File: src/rtl/uart_rx_controller.sv
// UART receiver: 2-flop input synchronizer, start-bit validation, mid-bit sampling on a
// 16x-style oversample enable, LSB-first reassembly. Optional even parity via UART_RX_PARITY_EN.
//
// state  | meaning
// IDLE   | line idle, waiting for a tick that sees rx_s low
// START  | timing to mid start bit, re-checking to reject glitches
// DATA   | sampling DATA_BITS data bits at mid-bit
// PARITY | sampling the even-parity bit (UART_RX_PARITY_EN only)
// STOP   | sampling the stop bit, publishing the word or flagging a framing error
// BREAK  | line held low after a framing error, waiting for it to return high
module uart_rx_controller #(
    parameter int DATA_BITS  = 8,
    parameter int OVERSAMPLE = 16
) (
    input  logic                 clk,
    input  logic                 reset,
    input  logic                 sample_tick,
    input  logic                 rx_in,
    output logic [DATA_BITS-1:0] rx_data,
    output logic                 data_valid,
    output logic                 framing_error,
    output logic                 parity_error,
    output logic                 busy
);

    localparam int TW = $clog2(OVERSAMPLE);
    localparam int BW = $clog2(DATA_BITS);
    localparam logic [TW-1:0] TICK_LAST = TW'(OVERSAMPLE - 1);
    localparam logic [TW-1:0] TICK_MID  = TW'(OVERSAMPLE / 2 - 1);
    localparam logic [BW-1:0] BIT_LAST  = BW'(DATA_BITS - 1);

    typedef enum logic [2:0] {
        IDLE   = 3'd0,
        START  = 3'd1,
        DATA   = 3'd2,
        PARITY = 3'd3,
        STOP   = 3'd4,
        BREAK  = 3'd5
    } state_t;

    state_t                 state;
    logic                   rx_meta;
    logic                   rx_s;
    logic [TW-1:0]          tick_cnt;
    logic [BW-1:0]          bit_cnt;
    logic [DATA_BITS-1:0]   shift_reg;
    logic                   parity_error_r;
`ifdef UART_RX_PARITY_EN
    logic                   parity_bit;
`endif

    always_ff @(posedge clk) begin
        if (reset) begin
            rx_meta  <= 1'b1;
            rx_s     <= 1'b1;
        end else begin
            rx_meta  <= rx_in;
            rx_s     <= rx_meta;
        end
    end

    always_ff @(posedge clk) begin
        if (reset) begin
            state          <= IDLE;
            tick_cnt       <= '0;
            bit_cnt        <= '0;
            shift_reg      <= '0;
            rx_data        <= '0;
            data_valid     <= 1'b0;
            framing_error  <= 1'b0;
            parity_error_r <= 1'b0;
            busy           <= 1'b0;
`ifdef UART_RX_PARITY_EN
            parity_bit     <= 1'b0;
`endif
        end else begin
            data_valid     <= 1'b0;
            framing_error  <= 1'b0;
            parity_error_r <= 1'b0;
            if (sample_tick) begin
                case (state)
                    IDLE: begin
                        if (!rx_s) begin
                            state    <= START;
                            tick_cnt <= '0;
                            busy     <= 1'b1;
                        end
                    end
                    START: begin
                        if (tick_cnt == TICK_MID) begin
                            tick_cnt <= '0;
                            bit_cnt  <= '0;
                            if (!rx_s) begin
                                state <= DATA;
                            end else begin
                                state <= IDLE;
                                busy  <= 1'b0;
                            end
                        end else begin
                            tick_cnt <= tick_cnt + 1'b1;
                        end
                    end
                    DATA: begin
                        if (tick_cnt == TICK_LAST) begin
                            tick_cnt  <= '0;
                            shift_reg <= {rx_s, shift_reg[DATA_BITS-1:1]};
                            if (bit_cnt == BIT_LAST) begin
                                bit_cnt <= '0;
`ifdef UART_RX_PARITY_EN
                                state   <= PARITY;
`else
                                state   <= STOP;
`endif
                            end else begin
                                bit_cnt <= bit_cnt + 1'b1;
                            end
                        end else begin
                            tick_cnt <= tick_cnt + 1'b1;
                        end
                    end
`ifdef UART_RX_PARITY_EN
                    PARITY: begin
                        if (tick_cnt == TICK_LAST) begin
                            tick_cnt   <= '0;
                            parity_bit <= rx_s;
                            state      <= STOP;
                        end else begin
                            tick_cnt <= tick_cnt + 1'b1;
                        end
                    end
`endif
                    STOP: begin
                        if (tick_cnt == TICK_LAST) begin
                            tick_cnt <= '0;
                            if (rx_s) begin
                                rx_data    <= shift_reg;
                                data_valid <= 1'b1;
`ifdef UART_RX_PARITY_EN
                                // even parity: data plus parity bit must hold an even number of ones
                                parity_error_r <= (^shift_reg) ^ parity_bit;
`endif
                                state      <= IDLE;
                                busy       <= 1'b0;
                            end else begin
                                framing_error <= 1'b1;
                                state         <= BREAK;
                            end
                        end else begin
                            tick_cnt <= tick_cnt + 1'b1;
                        end
                    end
                    BREAK: begin
                        if (rx_s) begin
                            state <= IDLE;
                            busy  <= 1'b0;
                        end
                    end
                    default: begin
                        state    <= IDLE;
                        tick_cnt <= '0;
                        busy     <= 1'b0;
                    end
                endcase
            end
        end
    end

`ifdef UART_RX_PARITY_EN
    assign parity_error = parity_error_r;
`else
    assign parity_error = 1'b0;
`endif

endmodule

File: config.mk
export PLATFORM = ihp-sg13g2
export DESIGN_NAME = uart_rx_controller
export DESIGN_NICKNAME = d
export VERILOG_FILES = /design/src/rtl/uart_rx_controller.sv
export SDC_FILE = /design/constraint.sdc
export NUM_CORES = 1
export LEC_CHECK = 0
export ABC_AREA = 0
export BUFFER_PORTS_ARGS = -buffer_cell sg13g2_buf_2
export CAP_MARGIN = 20
export CORE_MARGIN = 30
export CORE_UTILIZATION = 30
export DETAILED_ROUTE_END_ITERATION = 7
export HOLD_SLACK_MARGIN = 0.06
export PLACE_DENSITY = 0.49
export SLEW_MARGIN = 20
export SYNTH_ARGS = -nofsm -noshare
export SYNTH_HDL_FRONTEND = slang
export SYNTH_SLANG_ARGS = --single-unit
File: constraint.sdc
create_clock -name clk -period 1.4 [get_ports clk]
set_input_delay 0.21 -clock clk [delete_from_list [all_inputs] [get_ports clk]]
set_output_delay 0.21 -clock clk [all_outputs]
set_load 0.01 [all_outputs]
==> flow_summary.json, run 1 <==
{
  "netlist_area_sq_um": 2907,
  "via_per_inst": 5.336,
  "grt_pass1_vias": 1306,
  "crit_path_end_kind": "flop",
  "setup_viol": 0,
  "seqPwrFrac_pct": 70.1,
  "holdCritPathClass": "primary input to flop",
  "drt_iter0_markers": 69,
  "reg2reg_slack_ns": 0.19,
  "post_drt_wl_per_cell_um": 20.84,
  "cp_max_fo": 8,
  "grt_max_degree": 9,
  "rows": 25,
  "period_share_pct": 86.62,
  "vias": 1254,
  "fin_nets": 240,
  "die_w_um": 158.4,
  "critPathLaunchType": "flop",
  "hold_depth": 2,
  "ys_warn_count": 1,
  "avgSynthCellArea_sq_um": 16.33,
  "drive_above_1_share_pct": 13.19,
  "die_h_um": 158.4,
  "slew-limit-headroom_pct": 91.20,
  "drv_fanout": 0,
  "core_area_sq_um": 9253,
  "cp.required_ns": 1.49,
  "worst_slew_pin_slew_ns": 0.2208,
  "reg2reg_from": "tick_cnt[0]$_SDFFE_PP0P_",
  "ctsHtreeMaxLevel": 3,
  "synth_cell_type_count": 32,
  "multi_input_comb_area_sq_um": 1236,
  "first_pass_iters": 4,
  "worst-setup-path-type": "flop to flop",
  "rr_worst_depth": 6,
  "powerDensity_nw_per_um2": 509.1,
  "detail-route-antenna-nets": 0,
  "status": "complete, no violations",
  "regArea_sq_um": 1519,
  "area_growth_pct": 15.92,
  "cts_buffers": 9,
  "place_congestion": 0.4747,
  "antenna_found_initial": 0,
  "port_buffers": 14,
  "grt_overflow": 0,
  "syn_inst": 178,
  "min-delay-start": "rx_in",
  "cts_resized": 0,
  "ys_ff_latch": 31,
  "switching_share_pct": 15.00,
  "initial_core_util_pct": 31.41,
  "clock_sinks": 31,
  "r2r_end": "rx_data[1]$_SDFFE_PP0P_",
  "cts_root_buffer": "buf_4",
  "routed_wirelength_um": 4897,
  "diodes": 0,
  "clockBufferDepth": 2,
  "switching_power_uw": 257.4,
  "track_usage_pct": 2.900,
  "die_area_sq_um": 25100,
  "clk_pin_slew_ns": 0.04,
  "drc": 0,
  "yosysTopAreaCell": "dfrbpq_1",
  "tritoncts": "done",
  "fillers": 625,
  "p_int_uw": 1458,
  "finalHoldViolations": 0,
  "max_cap_viol_count": 0,
  "worst_clock_skew_ns": 0.005796,
  "clk_latency_ns": 0.22,
  "fin_ws_ns": 0.1873,
  "place_ws_ns": 0.2045,
  "ys_seq_area_share_pct": 52.25,
  "drv_slew": 0,
  "grt_setup_unrepaired": "no",
  "yosysTopAreaCellShare_pct": 52.25,
  "ys_top_cells_by_area": "dfrbpq_1 52%, nand2_1 9.2%, a21oi_1 7.8%, mux2_1 3.1%, nor2_1 3.0%",
  "cts_hold_buffers": 0,
  "worstPathArrival_ns": 1.30,
  "setup_tns_ns": 0,
  "whs_endpoint": "rx_meta$_SDFF_PP1_",
  "fmax_ghz": 0.8246,
  "post-cts-setup-buffer-count": 0,
  "hpwl_um": 3657,
  "period_needed_ns": 1.213,
  "clockPowerShare_pct": 26.2,
  "tap_cells": 0,
  "num_io_pins": 16,
  "grt_pass1_wl_um": 8013,
  "vdd_ir_drop_max_mv": 3.274,
  "p_comb_share_pct": 3.7,
  "power.leakage_uw": 0.3720
}
==> power by group through the flow <==
stage	registers [uW]	logic [uW]	clock network [uW]
floorplan	1220	44.1	0
global placement	1220	63.0	0
detailed placement	1220	62.3	0
CTS	1200	62.4	471
global route	1200	71.7	507
finish	1200	62.9	450
==> cells in the mapped netlist <==
| cell type | count |
|---|---|
| tielo | 1 |
| buf_2 | 1 |
| and2_1 | 8 |
| nand2_2 | 2 |
| xnor2_1 | 1 |
| inv_1 | 3 |
| buf_4 | 1 |
| nor2_2 | 2 |
| nand2b_2 | 1 |
| nor2b_1 | 2 |
| dfrbpq_1 | 31 |
| tiehi | 1 |
| and3_1 | 1 |
| mux2_1 | 5 |
| nor2_1 | 12 |
| nand3b_1 | 3 |
| o21ai_1 | 8 |
| nor4_2 | 1 |
| or2_1 | 3 |
| or3_1 | 1 |
| nor4_1 | 3 |
| a221oi_1 | 1 |
| a22oi_1 | 1 |
| nand2_1 | 37 |
| buf_1 | 7 |
| nor3_1 | 3 |
| nand4_1 | 3 |
| or4_1 | 3 |
| nand2b_1 | 4 |
| a21oi_1 | 25 |
| buf_8 | 2 |
| or4_2 | 1 |
==> cell usage in the layout, fill, tap and decap left out, types with 2 or more instances in the layout <==
cell / synthesis / routed
nand2_1: 37 / 37
dfrbpq_1: 31 / 31
tiehi: 1 / 31
a21oi_1: 25 / 25
buf_2: 1 / 15
buf_1: 7 / 13
nor2_1: 12 / 12
buf_4: 1 / 9
and2_1: 8 / 8
o21ai_1: 8 / 8
mux2_1: 5 / 5
nand2b_1: 4 / 4
inv_1: 3 / 4
nand4_1: 3 / 3
or4_1: 3 / 3
or2_1: 3 / 3
nand3b_1: 3 / 3
nor3_1: 3 / 3
nor4_1: 3 / 3
nor2_2: 2 / 2
nand2_2: 2 / 2
nor2b_1: 2 / 2
==> per-stage QoR <==
stage               power, uW  cell area (sq um)  hold WS (ns)  std cells  utilization, %
floorplan                1260               3124        0.2665        208               -
global placement         1279               3233        0.2684        225           34.94
detailed placement       1279               3233        0.2703        225           34.94
CTS                      1736               3369        0.1361        235           36.41
global route             1781               3369        0.1214        235           36.41
finish                   1715               3369        0.1503        235           36.41
==> per-layer routing <==
metal,vias up,wire length (um),GRT usage (%)
Metal1,710,-,-
Metal4,0,19,0
Metal3,4,2183,4.562
Metal5,-,0,0
Metal2,540,2695,7.343
==> layout make-up <==
class	count	share of cell area, %
Clock buffer	9	3.877
Timing Repair Buffer	28	6.839
Clock inverter	1	0.1616
Tie cell	32	6.893
Sequential cell	31	45.07
Multi-Input combinational cell	131	36.67
Inverter	3	0.4847
==> worst max path at each step <==
stage,start,to,slack [ns]
6_report,tick_cnt[0]$_SDFFE_PP0P_,rx_data[1]$_SDFFE_PP0P_,0.19
3_5_place_dp,tick_cnt[0]$_SDFFE_PP0P_,rx_data[4]$_SDFFE_PP0P_,0.20
2_1_floorplan,tick_cnt[0]$_SDFFE_PP0P_,rx_data[0]$_SDFFE_PP0P_,0.37
4_1_cts,tick_cnt[0]$_SDFFE_PP0P_,rx_data[1]$_SDFFE_PP0P_,0.19
3_3_place_gp,tick_cnt[0]$_SDFFE_PP0P_,rx_data[4]$_SDFFE_PP0P_,0.23
5_1_grt,tick_cnt[0]$_SDFFE_PP0P_,rx_data[1]$_SDFFE_PP0P_,0.07
==> worst max-delay path, stage by stage (launching register included) <==
cell,delay (ns)
dfrbpq_1,0.22
and3_1,0.23
nand2_2,0.12
nor4_2,0.13
buf_1,0.20
nand2_1,0.09
a21oi_1,0.09
==> logic make-up after synthesis <==
| logic type | share of synthesized area, % |
|---|---|
| XOR/XNOR | 0.4994 |
| buffers and inverters | 4.744 |
| other | 0.4994 |
| multiplexers | 3.121 |
| AND/OR/NAND/NOR | 27.72 |
| AO/OA/AOI/OAI | 11.17 |
| flip-flops | 52.25 |
Note: power is estimated with default switching activity, not from simulation.
==> inputs of run 2 (changes only) <==
Settings changed: PLACE_DENSITY 0.49 to 0.5.
Clock period 1.4 ns to 1.1 ns, I/O delays scaled along.
==> run 2 against run 1 <==
- clock power rose by 24%
- worst hold slack got worse by 0.038 ns
- critical path type unchanged
- wire length fell by 2.8%
- fmax rose by 15%
- largest cell class unchanged
- first-iteration DRC count fell by 32%
- clock skew fell by 0.0035 ns
- combinational power rose by 40%
==> flow_summary.json, run 2 (synthesized netlist as in run 1, its figures left out) <==
{
  "status": "complete, no violations",
  "grt_max_degree": 9,
  "initial_core_util_pct": 31.41,
  "cp.required_ns": 1.20,
  "clockBufferDepth": 2,
  "vias": 1296,
  "ctsHtreeMaxLevel": 3,
  "period_share_pct": 95.96,
  "first_pass_iters": 3,
  "die_w_um": 158.4,
  "post_drt_wl_per_cell_um": 18.90,
  "crit_path_end_kind": "flop",
  "port_buffers": 14,
  "drc": 0,
  "worst_clock_skew_ns": 0.002250,
  "grt_pass1_vias": 1350,
  "cts_root_buffer": "buf_4",
  "grt_setup_unrepaired": "yes",
  "tritoncts": "done",
  "powerDensity_nw_per_um2": 612.8,
  "layout.cells.non_filler": 252,
  "worst_path_max_delay_cell": "a221oi_1",
  "fmax_ghz": 0.9474,
  "detail-route-antenna-nets": 0,
  "seqPwrFrac_pct": 70.4,
  "switching_power_uw": 315.3,
  "switching_share_pct": 14.47,
  "clk_pin_slew_ns": 0.04,
  "critPathMaxStageDelay_ns": 0.23,
  "p_comb_share_pct": 4.0,
  "final_cell_mix": "37 x nand2_1, 31 x tiehi, 28 x dfrbpq_1, 25 x a21oi_1, 22 x buf_1",
  "p_int_uw": 1863,
  "total_power_uw": 2178,
  "drv_fanout": 0,
  "grt_overflow": 0,
  "worstPathArrival_ns": 1.15,
  "drive_above_1_share_pct": 17.46,
  "worst_slew_pin_slew_ns": 0.2058,
  "period_needed_ns": 1.056,
  "finalHoldViolations": 0,
  "max_cap_viol_count": 0,
  "num_io_pins": 16,
  "clockPowerShare_pct": 25.6,
  "hpwl_um": 3671,
  "power.leakage_uw": 0.3651,
  "die_area_sq_um": 25100,
  "die_h_um": 158.4,
  "fin_hold_ws_ns": 0.1126,
  "cp_max_fo": 6,
  "slew-limit-headroom_pct": 91.79,
  "antenna_found_initial": 0,
  "worst-setup-path-type": "flop to flop",
  "holdCritPathClass": "primary input to flop",
  "place_congestion": 0.4761,
  "vdd_ir_drop_max_mv": 4.411,
  "clk_latency_ns": 0.21,
  "via_per_inst": 5.143,
  "clock_sinks": 31,
  "setup_viol": 0,
  "fin_nets": 257,
  "routed_wirelength_um": 4762,
  "area_growth_pct": 22.28,
  "cts_buffers": 9,
  "placed_cells": 241,
  "core_area_sq_um": 9253,
  "track_usage_pct": 2.715,
  "drv_slew": 0,
  "critPathLaunchType": "flop",
  "rows": 25,
  "mostFrequentLayoutCell": "nand2_1",
  "crit_chain": "and3_2 > nand2b_2 > a221oi_1 > nand2_2 > mux2_1",
  "diodes": 0,
  "drt_iter0_markers": 47,
  "grt_pass1_wl_um": 7819,
  "tap_cells": 0
}
run 2: cell types whose count changed in the layout (fill, tap and decap cells not counted), sizes merged:
cell,delta
buf,+17
run 2: worst paths after layout:
check | cells after the start | startpoint | slack [ns] | to
max reg2reg | 5 | tick_cnt[0]$_SDFFE_PP0P_ | 0.04 | state[0]$_SDFFE_PP0P_
min reg2reg | 1 | rx_meta$_SDFF_PP1_ | 0.28 | rx_s$_SDFF_PP1_
min | 2 | rx_in | 0.11 | rx_meta$_SDFF_PP1_
max | 5 | tick_cnt[0]$_SDFFE_PP0P_ | 0.04 | state[0]$_SDFFE_PP0P_
run 2: metal layers:
layer   wire length (um)  up-vias  global-route usage, %
Metal5                 0        -                      0
Metal4                 9        0                      0
Metal3              2160        4                  4.399
Metal2              2592      549                  6.712
Metal1                 -      743                      -
run 2: layout make-up:
class                   instances  area (sq um)
clock buffers                   9         130.6
clock inverters                 1         5.443
fillers                       610          5699
inverters                       3         16.33
multi-input cells             131          1246
flip-flops and latches         31          1524
tie cells                      32         232.2
repair buffers                 45         399.2
run 2: per-stage QoR:
stage          instance area (sq um)   TNS, ns  utilization (%)  worst slack [ns]
2_1_floorplan                   3124         0                -           0.07284
3_3_place_gp                    3387         0            36.61           0.01743
6_report                        3554         0            38.41           0.04443
5_1_grt                         3554  -0.06251            38.41          -0.02234
4_1_cts                         3524         0            38.08           0.02134
3_5_place_dp                    3387         0            36.61          0.007405
run 2: worst max-delay path: cells and delay by family (launching register included):
| kind | cells | cell delay [ns] |
|---|---|---|
| simple gates | 3 | 0.39 |
| compound gates | 1 | 0.23 |
| flops | 1 | 0.18 |
| mux | 1 | 0.15 |
run 2: power groups by stage:
| stage | combinational (uW) | sequential, uW | clock (uW) |
|---|---|---|---|
| 2_1_floorplan | 56.1 | 1550 | 0 |
| 3_3_place_gp | 84.4 | 1550 | 0 |
| 3_5_place_dp | 84.1 | 1550 | 0 |
| 4_1_cts | 84.3 | 1530 | 589 |
| 5_1_grt | 99.9 | 1530 | 628 |
| 6_report | 87.8 | 1530 | 557 |
run 2: repair_timing:
item,4_1_cts,5_1_grt
pin swaps,0,6
hold endpoints to repair,0,0
resized for setup,1,6
hold buffers,0,0
endpoints found under the setup margin,3,19
setup buffers,0,1
==> inputs of run 3 (changes only) <==
Settings changed: CORE_MARGIN 30 to default.
==> run 3 against run 2 <==
- register-to-register slack better by 0.02 ns
- fmax up 2.2%
- first-iteration DRC count up 19%
- worst hold slack worse by 0.0018 ns
- clock skew up 0.0020 ns
- final cell count down 0.40%
- critical endpoint is now tick_cnt[2]$_SDFFE_PP0P_
- largest cell class unchanged
==> flow_summary.json, run 3 (synthesized netlist as in run 1, its figures left out) <==
{
  "status": "complete, no violations",
  "vdd_ir_drop_max_mv": 4.884,
  "grt_overflow": 0,
  "drv_slew": 0,
  "drt_iter0_markers": 56,
  "worst_clock_skew_ns": 0.004228,
  "p_comb_share_pct": 4.0,
  "seqPwrFrac_pct": 70.2,
  "post_drt_wl_per_cell_um": 18.40,
  "period_share_pct": 93.93,
  "port_buffers": 14,
  "drc": 0,
  "vias": 1316,
  "cts_root_buffer": "buf_4",
  "ctsHtreeMaxLevel": 3,
  "tap_cells": 0,
  "switching_share_pct": 14.78,
  "clk_latency_ns": 0.22,
  "period_needed_ns": 1.033,
  "finalHoldViolations": 0,
  "reg2reg_from": "state[2]$_SDFFE_PP0P_",
  "die_w_um": 133.4,
  "placed_area_sq_um": 3344,
  "area_growth_pct": 21.41,
  "cp_max_fo": 4,
  "wl_metal3_um": 2252,
  "hold_depth": 2,
  "tritoncts": "done",
  "via_per_inst": 5.243,
  "reg2reg_slack_ns": 0.07,
  "worst-setup-path-type": "flop to flop",
  "first_pass_iters": 4,
  "detail-route-antenna-nets": 0,
  "mostFrequentLayoutCell": "nand2_1",
  "clockPowerShare_pct": 25.9,
  "min-delay-start": "rx_in",
  "grt_pass1_vias": 1361,
  "routed_wirelength_um": 4618,
  "switching_power_uw": 323.0,
  "die_h_um": 133.4,
  "total_power_uw": 2185,
  "place_congestion": 0.4402,
  "initial_core_util_pct": 31.41,
  "grt_max_degree": 9,
  "drv_fanout": 0,
  "hpwl_um": 3425,
  "holdCritPathClass": "primary input to flop",
  "fillers": 608,
  "whs_endpoint": "rx_meta$_SDFF_PP1_",
  "worstSetupStartpoint": "state[2]$_SDFFE_PP0P_",
  "diodes": 0,
  "setup_viol": 0,
  "r2r_end": "tick_cnt[2]$_SDFFE_PP0P_",
  "wl_metal2_um": 2343,
  "final_cell_mix": "36 x nand2_1, 31 x tiehi, 28 x dfrbpq_1, 25 x a21oi_1, 22 x buf_1",
  "clockBufferDepth": 2,
  "drive_above_1_share_pct": 17.53,
  "powerDensity_nw_per_um2": 619.1,
  "core_area_sq_um": 9253,
  "p_int_uw": 1861,
  "cts_buffers": 9,
  "power.leakage_uw": 0.3675,
  "crit_path_end_kind": "flop",
  "worst_slew_pin_slew_ns": 0.1905,
  "rr_worst_depth": 6,
  "slew-limit-headroom_pct": 92.40,
  "fmax_ghz": 0.9678,
  "cp.required_ns": 1.19,
  "grt_pass1_wl_um": 7488,
  "rows": 25,
  "worstPathArrival_ns": 1.12,
  "critPathLaunchType": "flop",
  "die_area_sq_um": 17800,
  "wl_metal4_um": 23,
  "clock_sinks": 31,
  "num_io_pins": 16,
  "track_usage_pct": 3.846,
  "fin_nets": 256,
  "antenna_found_initial": 0,
  "cts_hold_buffers": 0,
  "max_cap_viol_count": 0,
  "final_cell_area_sq_um": 3529,
  "clk_pin_slew_ns": 0.04
}
-- run 3: through the flow --
step                setup TNS (ns)  std cells  worst slack, ns  utilization [%]  hold WS, ns
floorplan                        0        208          0.07284                -       0.2665
global route            -0.0002049        251       -0.0002049            38.14      0.08783
detailed placement               0        237          0.01092            36.14       0.2722
CTS                              0        247         0.004924            37.61      0.09823
global placement          -0.09758        237         -0.01740            36.14       0.2724
finish                           0        251          0.06673            38.14       0.1108
-- run 3: worst max path at each step --
stage | end | slack (ns) | cells after the start
global placement | rx_data[3]$_SDFFE_PP0P_ | -0.02 | 5
finish | tick_cnt[2]$_SDFFE_PP0P_ | 0.07 | 6
detailed placement | rx_data[5]$_SDFFE_PP0P_ | 0.01 | 5
floorplan | rx_data[0]$_SDFFE_PP0P_ | 0.07 | 6
global route | tick_cnt[1]$_SDFFE_PP0P_ | -0.0002 | 7
CTS | rx_data[5]$_SDFFE_PP0P_ | 0.005 | 5
-- run 3: critical path, cell delays in order (launching register included) --
cell,delay [ns]
dfrbpq_2,0.20
buf_1,0.09
or2_1,0.12
mux2_2,0.16
or4_1,0.17
mux2_1,0.12
o21ai_1,0.04
-- run 3: repair_timing --
item                       4_1_cts  5_1_grt
setup endpoints to repair        0       26
gates resized for setup          0        7
setup buffers                    0        4
-- run 3: power groups by stage --
stage	registers, uW	logic (uW)	clock network, uW
after floorplan	1550	56.1	0
after global placement	1550	85.6	0
after detailed placement	1550	84.9	0
after CTS	1530	85.0	598
after global routing	1530	97.6	640
final	1530	87.0	565
-- run 3: routing by layer --
| layer | up-vias | GRT usage [%] | share of wire, % |
|---|---|---|---|
| Metal5 | - | 0 | 0 |
| Metal4 | 0 | 0 | 0.50 |
| Metal3 | 6 | 6.877 | 49 |
| Metal2 | 571 | 8.686 | 51 |
| Metal1 | 739 | - | - |
-- run 3: layout make-up --
| class | instances | area, sq um | share of cell area, % |
|---|---|---|---|
| clock buffers | 9 | 130.6 | 3.702 |
| repair buffers | 44 | 379.2 | 10.75 |
| clock inverters | 1 | 5.443 | 0.1542 |
| inverters | 3 | 16.33 | 0.4627 |
| tie cells | 32 | 232.2 | 6.581 |
| flip-flops and latches | 31 | 1524 | 43.19 |
| multi-input cells | 131 | 1241 | 35.17 |
